==> src/rtl/vga_scan_gen.sv <==
// VGA raster source for the ball thrower display.
// Generates 640x480@60 timing from the system clock, exports the scan position
// and a per-frame update tick to the renderer, and registers the final RGB,
// sync and blank outputs one pixel behind the counters.
module vga_scan_gen #(
  parameter int CLK_DIV  = 2,
  parameter int H_ACTIVE = 640,
  parameter int H_FP     = 16,
  parameter int H_SYNC   = 96,
  parameter int H_BP     = 48,
  parameter int V_ACTIVE = 480,
  parameter int V_FP     = 10,
  parameter int V_SYNC   = 2,
  parameter int V_BP     = 33,
  parameter int GROUND_Y = 445
) (
  input  logic       clk,
  input  logic       rst,
  input  logic       ball,
  output logic [9:0] xCount,
  output logic [9:0] yCount,
  output logic       update,
  output logic       hsync,
  output logic       vsync,
  output logic       blank_n,
  output logic [7:0] vga_r,
  output logic [7:0] vga_g,
  output logic [7:0] vga_b
);

  // CLK_DIV must be at least 2 so the renderer has a clock to register ball
  // before the pixel stage samples it.
  localparam int DIV_W = (CLK_DIV > 2) ? $clog2(CLK_DIV) : 1;
  localparam logic [DIV_W-1:0] DIV_LAST = DIV_W'(CLK_DIV - 1);

  localparam logic [9:0] H_VIS    = 10'(H_ACTIVE);
  localparam logic [9:0] HS_START = 10'(H_ACTIVE + H_FP);
  localparam logic [9:0] HS_END   = 10'(H_ACTIVE + H_FP + H_SYNC);
  localparam logic [9:0] H_LAST   = 10'(H_ACTIVE + H_FP + H_SYNC + H_BP - 1);
  localparam logic [9:0] V_VIS    = 10'(V_ACTIVE);
  localparam logic [9:0] VS_START = 10'(V_ACTIVE + V_FP);
  localparam logic [9:0] VS_END   = 10'(V_ACTIVE + V_FP + V_SYNC);
  localparam logic [9:0] V_LAST   = 10'(V_ACTIVE + V_FP + V_SYNC + V_BP - 1);
  localparam logic [9:0] GROUND   = 10'(GROUND_Y);

  localparam logic [23:0] RGB_BALL   = 24'hFFFFFF;
  localparam logic [23:0] RGB_GROUND = 24'h008000;
  localparam logic [23:0] RGB_SKY    = 24'h000040;

  logic [DIV_W-1:0] divider;
  logic             pix_en;
  logic [9:0]       x_next;
  logic [9:0]       y_next;
  logic             in_hsync;
  logic             in_vsync;
  logic             visible;
  logic [23:0]      rgb_next;
  logic [23:0]      rgb;

  // Next scan position: x wraps at the end of the line and carries into y.
  always_comb begin
    pix_en = (divider == DIV_LAST);
    x_next = xCount + 10'd1;
    y_next = yCount;
    if (xCount == H_LAST) begin
      x_next = '0;
      y_next = (yCount == V_LAST) ? '0 : yCount + 10'd1;
    end
  end

  // Decode the current position into sync, blank and colour for the pixel stage.
  always_comb begin
    in_hsync = (xCount >= HS_START) && (xCount < HS_END);
    in_vsync = (yCount >= VS_START) && (yCount < VS_END);
    visible  = (xCount < H_VIS) && (yCount < V_VIS);
    rgb_next = '0;
    if (visible) begin
      if (ball)
        rgb_next = RGB_BALL;
      else if (yCount >= GROUND)
        rgb_next = RGB_GROUND;
      else
        rgb_next = RGB_SKY;
    end
  end

  // Pixel clock divider: one pix_en pulse every CLK_DIV system clocks.
  always_ff @(posedge clk) begin
    if (rst)
      divider <= '0;
    else if (pix_en)
      divider <= '0;
    else
      divider <= divider + DIV_W'(1);
  end

  // Scan counters plus the update flop, which is high for exactly the line at
  // V_ACTIVE and only changes at line wraps so the renderer sees clean edges.
  always_ff @(posedge clk) begin
    if (rst) begin
      xCount <= '0;
      yCount <= '0;
      update <= 1'b0;
    end else if (pix_en) begin
      xCount <= x_next;
      yCount <= y_next;
      update <= (y_next == V_VIS);
    end
  end

  // Output stage: captures the decoded pixel, so it trails the counters by one pixel.
  always_ff @(posedge clk) begin
    if (rst) begin
      hsync   <= 1'b1;
      vsync   <= 1'b1;
      blank_n <= 1'b0;
      rgb     <= '0;
    end else if (pix_en) begin
      hsync   <= ~in_hsync;
      vsync   <= ~in_vsync;
      blank_n <= visible;
      rgb     <= rgb_next;
    end
  end

  assign vga_r = rgb[23:16];
  assign vga_g = rgb[15:8];
  assign vga_b = rgb[7:0];

endmodule
==> config.mk <==
export PLATFORM = asap7
export DESIGN_NAME = vga_scan_gen
export DESIGN_NICKNAME = d
export VERILOG_FILES = /design/src/rtl/vga_scan_gen.sv
export SDC_FILE = /design/constraint.sdc
export NUM_CORES = 1
export LEC_CHECK = 0
export ABC_AREA = 0
export BUFFER_PORTS_ARGS = -buffer_cell BUFx2_ASAP7_75t_R
export CORE_ASPECT_RATIO = 1.25
export CORE_UTILIZATION = 37
export CORNER = TC
export CTS_BUF_LIST = BUFx16f_ASAP7_75t_R
export DETAILED_ROUTE_END_ITERATION = 6
export GPL_ROUTABILITY_DRIVEN = 0
export GPL_TIMING_DRIVEN = 1
export SETUP_SLACK_MARGIN = 5.0
export SYNTH_ARGS = -nofsm -noshare
export SYNTH_HDL_FRONTEND = slang
export SYNTH_SLANG_ARGS = --single-unit
==> constraint.sdc <==
# times in ps, capacitances in fF
create_clock -name clk -period 300 [get_ports clk]
set_input_delay 45 -clock clk [delete_from_list [all_inputs] [get_ports clk]]
set_output_delay 45 -clock clk [all_outputs]
set_load 0.5 [all_outputs]
==> out/qor_table.md, run 1 <==
| Item | Reported |
| --- | --- |
| M4 wire length | 40 um |
| Top post-synthesis cells by area | DFFHQNx1 35%, BUFx2 7.5%, INVx1 6.2% |
| Synthesized instance count | 197 |
| Resized cells post-CTS | 0 |
| Worst slew margin relative to its limit | 0.6069 |
| DRC errors left | 0 |
| Final standard cell utilization of the core | 0.4778 |
| Cell row count | 32 |
| Cell area after technology mapping | 23.33 sq um |
| Number of iterations in the first detailed-routing pass | 2 |
| Result of the run | finished clean |
| Cell type with the largest total area after synthesis | DFFHQNx1 |
| CTS max path bufs | 2 |
| Latest clock arrival within the worst-skew pair | 37 ps |
| Portion of the clock cycle consumed by the worst path in the final layout | 0.9686 |
| Crit end category | flop |
| Worst-case hold slack | 30.31 ps |
| Fmax | 3.441 GHz |
| Number of CTS-inserted buffers | 3 |
| Starting Density | 0.3817 |
| Number of global-route vias before repair | 1,733 |
| Share of Yosys cell area claimed by the top area cell type | 0.3500 |
| Period minus WS final | 290.6 ps |
| M3 wire length | 229 um |
| Width of the die | 9.102 um |
| Post-DR vias/cell | 5.671 |
| Largest voltage drop on the vdd net | 3092 uV |
| Min setup slack post-route | 9.417 ps |
| Pin slew with the least headroom to its limit | 125.8 ps |
| Total of endpoints with negative setup slack in the final report | 0 |
| Clock sink count | 28 |
| Type of the setup path with the least slack | flop to flop |
| Placed wire-length estimate after detailed placement | 376.9 um |
| Nets in the synthesized netlist | 200 |
| Final hold viol count | 0 |
| Number of levels in the clock H-tree | 1 |
| Setup repair after global routing missed its margin | true |
| Total global routing overflow | 0 |
| Antenna viol nets, final | 0 |
| Count of synthesis-stage warnings from yosys | 1 |
| DR vias | 1,741 |
| Die span in y | 10.88 um |
| Power density of the placed cells | 8508 mW/mm^2 |
| Clock tree skew after final layout | 1.481 ps |
| Wire length of the first global-routing pass | 780 um |
| Wire per inst | 1.534 um |
| Max-slew violation count | 0 |
| Violation count after the first detailed-routing iteration | 35 |
| Wire length on M2 | 187 um |
| Area Overhead vs Synth | 25.19% |
| Number of nets in the finished design | 247 |
| Number of port buffers | 50 |
| Hold/Removal Path Class | input pin to flop |
| Most common cell after layout, fill and taps aside | BUFx2 |
| Clk pin slew, worst setup/hold paths | 12 ps |
| CTS Root Cell | BUFx16f |
| Synthesized area per cell | 0.1184 sq um |
| Post-synthesis sequential element count | 28 |
| Placeable Area | 61.12 sq um |
| Floorplan die area | 99.01 sq um |
| Seq/Total Area, Yosys | 0.3500 |
| Ports placed on the boundary | 51 |
| Largest net degree at the start of global routing | 24 |
| Maximum fanout along the worst path | 4 |
| Signal arrival time at the worst endpoint | 315 ps |
| Routed Wire Length | 471 um |
| Share of layout cells above drive strength 1 | 0.4444 |
| Final antenna diode count | 0 |
| TritonCTS clock tree | built |
| Post-placement worst setup slack | 5.766 ps |
| Combined global-route utilization of all metal layers | 0.06116 |
| Max-capacitance violation count | 0 |
| Number of distinct library cells after synthesis | 31 |
| Required time worst endpoint | 325 ps |
| Commonest cells after routing, fill and taps aside | 50 x BUFx2, 33 x INVx1, 28 x DFFHQNx1 |
| Leakage | 31.12 nW |
| Type of element launching the critical path | flop |
==> per-layer routing <==
metal	part of all wire	track usage	vias to the layer above
M4	0.085	0.02419	26
M5	0.030	0.01838	0
M1	-	-	723
M6	0	0	0
M7	0	0	-
M2	0.40	0.1328	918
M3	0.49	0.1225	74
==> cell usage after synthesis (all sizes together) <==
master   n
OR3     13
OR4      9
OAI21    5
BUF     29
DFFHQN  28
AND4     2
INV     34
AND3     9
NAND2    8
NOR3     1
AO32     3
XNOR2    7
AOI21    4
OA33     1
OR2      6
AO21     7
OR5      4
XOR2     1
OA21     6
OAI22    1
AND5     1
AND2     9
OA211    3
NOR2     4
AOI211   2
==> final cells by class <==
cell class	instances	area [sq um]
Multi-Input combinational cell	106	11.15
Clock buffer	3	0.9623
Clock inverter	1	0.07290
Fill cell	350	31.92
Sequential cell	28	8.165
Tap cell	64	1.866
Inverter	34	1.502
Timing Repair Buffer	71	5.482
==> critical path: stages (launching register included) <==
cell and delay (ps):
DFFHQNx1 53, OR4x1 44, OR5x1 58, OR5x1 51, XNOR2x1 26, OR3x1 32, AOI21x1 12
==> registers in the layout, summed over array words and instances (netlist names) <==
name / cells
vsync: 1
divider: 1
blank_n: 1
yCount: 10
rgb: 3
hsync: 1
update: 1
xCount: 10
==> final timing paths <==
| kind | slack (ps) | start | to | cells after the start |
|---|---|---|---|---|
| worst max-delay path | 9 | xCount[0] | yCount[9] | 6 |
| worst min-delay path | 30 | rst | yCount[3] | 2 |
| worst max register to register | 9 | xCount[0] | yCount[9] | 6 |
| worst min register to register | 53 | update | update | 1 |
==> stage by stage <==
step                instance area (sq um)  std cells  power (W)  setup TNS, ps
floorplan                           23.36        197  0.0001352         -8.127
global placement                    28.08        302  0.0001395              0
detailed placement                  28.08        302  0.0001396              0
CTS                                 29.12        306  0.0002496              0
global route                        29.20        307  0.0002532              0
finish                              29.20        307  0.0002485              0
==> logic make-up (layout without fill, tap and decap cells) <==
| family | count (synthesis) | in the layout | synth area share |
|---|---|---|---|
| flops | 28 | 28 | 0.3500 |
| buf+inv | 63 | 109 | 0.1719 |
| simple gates | 66 | 66 | 0.2669 |
| compound gates | 32 | 32 | 0.1550 |
| xor+xnor | 8 | 8 | 0.05625 |
==> timing repair <==
item | in CTS | in global routing
endpoints found under the setup margin | 0 | 3
hold buffers | 0 | 0
setup buffers | 0 | 1
==> where the power goes <==
part           leakage (nW)  switching (W)  internal (W)  total (W)
registers              6.15    0.000000855      0.000114   0.000115
clock network          1.61      0.0000412     0.0000709   0.000112
logic                  23.4      0.0000105     0.0000108  0.0000213
total                  31.1      0.0000526      0.000196   0.000248
(Power assumes the default switching activity.)
==> run 2, diff against run 1 <==
--- a/config.mk
+++ b/config.mk
@@ -14,7 +14,9 @@
 export DETAILED_ROUTE_END_ITERATION = 6
 export GPL_ROUTABILITY_DRIVEN = 0
 export GPL_TIMING_DRIVEN = 1
+export REMOVE_ABC_BUFFERS = 1
 export SETUP_SLACK_MARGIN = 5.0
 export SYNTH_ARGS = -nofsm -noshare
 export SYNTH_HDL_FRONTEND = slang
 export SYNTH_SLANG_ARGS = --single-unit
+export TNS_END_PERCENT = 100
==> run 2 against run 1 <==
Compared with the run above: setup slack improved by 1.4 ps; cell count increased by 0.33%; flip-flop and latch count unchanged; register-to-register slack about the same; combinational power about the same; global-route usage about the same; routed wire length decreased by 1.9%; sequential power about the same; worst hold slack improved by 0.80 ps; critical path depth unchanged; core utilization increased by 0.14 points; cell area increased by 0.30%; critical path type unchanged; highest routed layer unchanged.
==> out/qor_table.md, run 2 (synthesis gave the netlist of run 1 again) <==
| Item | Reported |
| --- | --- |
| Result of the run | finished clean |
| Type of element launching the critical path | flop |
| Final-layout setup total negative slack | 0 ps |
| Flop pwr share | 0.464 |
| Count of placed standard cells in the final layout, fillers left out | 308 |
| Number of port buffers | 50 |
| Required time worst endpoint | 326 ps |
| Number of global-route vias before repair | 1,724 |
| Maximum fanout along the worst path | 4 |
| Commonest cells after routing, fill and taps aside | 50 x BUFx2, 33 x INVx1, 28 x DFFHQNx1 |
| Cell row count | 32 |
| Max-slew violation count | 0 |
| Hold path endpoint | yCount[3] |
| Clock sink count | 28 |
| Total of endpoints with negative setup slack in the final report | 0 |
| DR vias | 1,764 |
| Share of layout cells above drive strength 1 | 0.4467 |
| Latest clock arrival within the worst-skew pair | 38 ps |
| Signal arrival time at the worst endpoint | 315 ps |
| Period minus WS final | 289.2 ps |
| Final antenna diode count | 0 |
| Critical register-to-register path endpoint | yCount[9] |
| TritonCTS clock tree | built |
| Crit end category | flop |
| Min-Delay Path Depth | 2 |
| Cell internal pwr | 0.0001957 W |
| Count of hold buffers inserted by post-cts repair | 0 |
| Post-DR vias/cell | 5.727 |
| Largest net degree at the start of global routing | 24 |
| Max-capacitance violation count | 0 |
| Reg2reg setup slack | 11 ps |
| Critical hold path startpoint | rst |
| Number of nets in the finished design | 248 |
| Final instance area | 29.29 sq um |
| Placed wire-length estimate after detailed placement | 377.2 um |
| Routed Wire Length | 462 um |
| CTS Root Cell | BUFx16f |
| Type of the setup path with the least slack | flop to flop |
| Number of levels in the clock H-tree | 1 |
| Number of iterations in the first detailed-routing pass | 3 |
| Largest voltage drop on the vdd net | 2935 uV |
| Post-placement worst setup slack | 3.104 ps |
| Power dissipated by switching net loads | 0.00005198 W |
| Clk pin slew, worst setup/hold paths | 13 ps |
| Fmax | 3.458 GHz |
| Pin slew with the least headroom to its limit | 124.3 ps |
| Instance count after placement with tap cells included | 303 |
| Min setup slack post-route | 10.84 ps |
| DRC errors left | 0 |
| Ports placed on the boundary | 51 |
| Worst Setup SP | xCount[0] |
| Wire per inst | 1.500 um |
| Width of the die | 9.102 um |
| Area Overhead vs Synth | 25.56% |
| Power density of the placed cells | 8457 mW/mm^2 |
| Worst slew margin relative to its limit | 0.6114 |
| Die span in y | 10.88 um |
| Clock tree skew after final layout | 2.417 ps |
| Wire length of the first global-routing pass | 780 um |
| Final hold viol count | 0 |
| Setup repair after global routing missed its margin | true |
| Number of CTS-inserted buffers | 3 |
| Fraction of power consumed by the clock network | 0.450 |
| Most common cell after layout, fill and taps aside | BUFx2 |
| Instance area at placement | 28.17 sq um |
| Floorplan die area | 99.01 sq um |
| Violation count after the first detailed-routing iteration | 26 |
| Combined global-route utilization of all metal layers | 0.06136 |
| Starting Density | 0.3817 |
| Buffer count from post-CTS setup fixing | 0 |
| Placeable Area | 61.12 sq um |
| Total global routing overflow | 0 |
| Resized cells post-CTS | 0 |
| Portion of the clock cycle consumed by the worst path in the final layout | 0.9639 |
| Regs by FF count | xCount: 10 flops, yCount: 10 flops, rgb: 3 flops |
| FF-to-FF Start | xCount[0] |
| Share of total power consumed by net switching | 0.2099 |
| Logic depth of the worst register-to-register path | 6 |
| CTS max path bufs | 2 |
| Power share of the combinational group | 0.086 |
| Hold/Removal Path Class | input pin to flop |
| Antenna viol nets, final | 0 |
| Leakage | 31.33 nW |
## run 2: layout make-up
type                       instances  area, sq um
timing repair buffer              72        5.570
clock buffer                       3       0.9623
multi-input combinational        106        11.15
tap                               64        1.866
sequential                        28        8.165
fill                             345        31.83
inverter                          34        1.502
clock inverter                     1      0.07290
## run 2: worst max-delay path by stage
stage                 to  slack [ps]  cells past startpoint
2_1_floorplan  xCount[9]         -37                      6
3_3_place_gp   yCount[9]           5                      6
3_5_place_dp   yCount[9]           3                      6
4_1_cts        yCount[9]           7                      6
5_1_grt        yCount[9]           4                      6
6_report       yCount[9]          11                      6
## run 2: power groups by stage
stage / registers, W / logic [W] / clock network, W
floorplan: 0.000119 / 0.00000812 / 0
global placement: 0.000118 / 0.0000215 / 0
detailed placement: 0.000118 / 0.0000216 / 0
CTS: 0.000115 / 0.0000217 / 0.000112
global route: 0.000115 / 0.0000229 / 0.000115
finish: 0.000115 / 0.0000213 / 0.000112
## run 2: per-layer routing
layer  wire (um)  part of all wire  vias to the layer above  GRT usage
M1             -                 -                      725          -
M3           238              0.52                      122     0.1318
M5            18             0.039                        0    0.01838
M4            37             0.080                       41    0.02117
M6             0                 0                        0          0
M7             0                 0                        -          0
M2           166              0.36                      876     0.1248
## run 2: through the flow
stage / total power [W] / hold slack [ps] / utilization
final: 0.0002477 / 31.12 / 0.4792
after floorplan: 0.0001276 / 39.71 / -
after CTS: 0.0002489 / 30.33 / 0.4778
after global placement: 0.0001394 / 52.05 / 0.4609
after global routing: 0.0002529 / 31.62 / 0.4792
after detailed placement: 0.0001396 / 52.72 / 0.4609
## run 2: critical path, stage by stage (launching register included)
cell and delay [ps]:
DFFHQNx1 53, OR4x1 44, OR5x1 59, OR5x1 49
XNOR2x1 27, OR3x1 32, AOI21x1 13
==> run 3, diff against run 2 <==
--- a/config.mk
+++ b/config.mk
@@ -14,6 +14,7 @@
 export DETAILED_ROUTE_END_ITERATION = 6
 export GPL_ROUTABILITY_DRIVEN = 0
 export GPL_TIMING_DRIVEN = 1
+export PLACE_DENSITY = 0.61
 export REMOVE_ABC_BUFFERS = 1
 export SETUP_SLACK_MARGIN = 5.0
 export SYNTH_ARGS = -nofsm -noshare
==> run 3 against run 2 <==
Compared with the run above: sequential share of layout area is 0.15 points lower; clock power hardly changed; register-to-register slack worse by 4 ps; critical path depth stayed put; first-iteration DRC count is 35% lower; critical path type unchanged; highest routed layer unchanged.
==> out/qor_table.md, run 3 (synthesis gave the netlist of run 1 again) <==
| Item | Reported |
| --- | --- |
| Width of the die | 9.102 um |
| Largest voltage drop on the vdd net | 2796 uV |
| Starting Density | 0.3817 |
| Count of hold buffers inserted by post-cts repair | 0 |
| Ports placed on the boundary | 51 |
| Signal arrival time at the worst endpoint | 327 ps |
| CTS max path bufs | 2 |
| Fmax | 3.417 GHz |
| Clock tree skew after final layout | 2.763 ps |
| Buffer count from post-CTS setup fixing | 0 |
| Required time worst endpoint | 334 ps |
| Top Usage Layer GRT | M3 |
| DR vias | 1,756 |
| Hold/Removal Path Class | input pin to flop |
| Result of the run | finished clean |
| Period minus WS final | 292.7 ps |
| Number of port buffers | 50 |
| DRC errors left | 0 |
| Critical path's most frequent cell | OR4x1 |
| Regs by FF count | xCount: 10 flops, yCount: 10 flops, rgb: 3 flops |
| Latest clock arrival within the worst-skew pair | 39 ps |
| Share of layout cells above drive strength 1 | 0.4512 |
| Leakage | 31.71 nW |
| Commonest cells after routing, fill and taps aside | 50 x BUFx2, 33 x INVx1, 28 x DFFHQNx1 |
| Antenna viol nets, final | 0 |
| Fill cell total of the finished layout | 374 |
| Total global routing overflow | 0 |
| Most common cell after layout, fill and taps aside | BUFx2 |
| Area Overhead vs Synth | 26.25% |
| M4 demand-to-capacity share in global routing | 0.01944 |
| Number of nets in the finished design | 250 |
| Number of CTS-inserted buffers | 3 |
| Instance count after placement with tap cells included | 304 |
| Wire length of the first global-routing pass | 747 um |
| Final antenna diode count | 0 |
| Power density of the placed cells | 8373 mW/mm^2 |
| Routed Wire Length | 470 um |
| Setup repair after global routing missed its margin | true |
| Final hold viol count | 0 |
| Floorplan die area | 99.01 sq um |
| Die span in y | 10.88 um |
| Pin slew with the least headroom to its limit | 124.3 ps |
| Type of element launching the critical path | flop |
| M3 usage | 0.1287 |
| Largest net degree at the start of global routing | 24 |
| TritonCTS clock tree | built |
| Critical path, cell by cell | OR4x1 -> OR5x1 -> OR3x1 -> OR4x1 -> XNOR2x1 -> AND2x4 |
| Type of the setup path with the least slack | flop to flop |
| Crit end category | flop |
| Number of levels in the clock H-tree | 1 |
| Wire per inst | 1.516 um |
| Max-capacitance violation count | 0 |
| M2 Usage GRT | 0.1208 |
| Total of endpoints with negative setup slack in the final report | 0 |
| Placeable Area | 61.12 sq um |
| Maximum single-stage delay on the critical path | 57 ps |
| Combined global-route utilization of all metal layers | 0.05937 |
| Resized cells post-CTS | 0 |
| Final total power | 0.0002466 W |
| Critical-path top delay cell | OR5x1 |
| Maximum fanout along the worst path | 4 |
| Cell row count | 32 |
| Post-DR vias/cell | 5.665 |
| Violation count after the first detailed-routing iteration | 17 |
| Number of iterations in the first detailed-routing pass | 3 |
| Placed wire-length estimate after detailed placement | 378.5 um |
| Clock sink count | 28 |
| Max-slew violation count | 0 |
| Number of global-route vias before repair | 1,683 |
| Worst slew margin relative to its limit | 0.6116 |
| Clk pin slew, worst setup/hold paths | 13 ps |
| Portion of the clock cycle consumed by the worst path in the final layout | 0.9756 |
| CTS Root Cell | BUFx16f |
| Count of placed standard cells in the final layout, fillers left out | 310 |
==> run 3: through the flow <==
step	TNS (ps)	hold slack [ps]	area (sq um)	setup WS [ps]	util
2_1_floorplan	-83.21	39.71	20.82	-37.08	-
6_report	0	31.72	29.45	7.330	0.4819
4_1_cts	0	32.07	29.28	8.051	0.4790
5_1_grt	0	31.77	29.45	0.5124	0.4819
3_5_place_dp	0	52.26	28.26	2.934	0.4623
3_3_place_gp	0	51.90	28.26	4.928	0.4623
==> run 3: worst max-delay path: cells and delay by family, from the launching register on <==
kind / cells / cell delay, ps
XOR/XNOR: 1 / 25
flip-flops: 1 / 52
AND/OR/NAND/NOR: 5 / 211
==> run 3: area by class of cell <==
type	instances	area [sq um]	share of cell area
Clock buffer	3	0.9623	0.03267
Sequential cell	28	8.165	0.2772
Multi-Input combinational cell	106	11.15	0.3787
Clock inverter	1	0.05832	0.001980
Timing Repair Buffer	74	5.745	0.1950
Tap cell	64	1.866	0.06337
Inverter	34	1.502	0.05099
==> run 3: routing by layer <==
metal	part of all wire	wire length (um)	vias up
M1	-	-	729
M2	0.38	179	903
M3	0.53	247	81
M4	0.057	27	43
M5	0.034	16	0
M6	0	0	0
M7	0	0	-
==> run 3: path summary, 6_finish.rpt <==
check / from / end / slack (ps) / cells past startpoint
worst max-delay path: xCount[1] / yCount[8] / 7 / 6
worst min-delay path: rst / yCount[9] / 32 / 2
worst max register to register: xCount[1] / yCount[8] / 7 / 6
worst min register to register: update / update / 52 / 1
==> run 3: power by group <==
part | leakage [nW] | total (W) | internal [W] | switching (W)
Combinational | 24.0 | 0.0000214 | 0.0000108 | 0.0000105
Sequential | 6.15 | 0.000115 | 0.000114 | 0.000000822
Clock | 1.59 | 0.000110 | 0.0000703 | 0.0000400
Total | 31.7 | 0.000247 | 0.000195 | 0.0000513
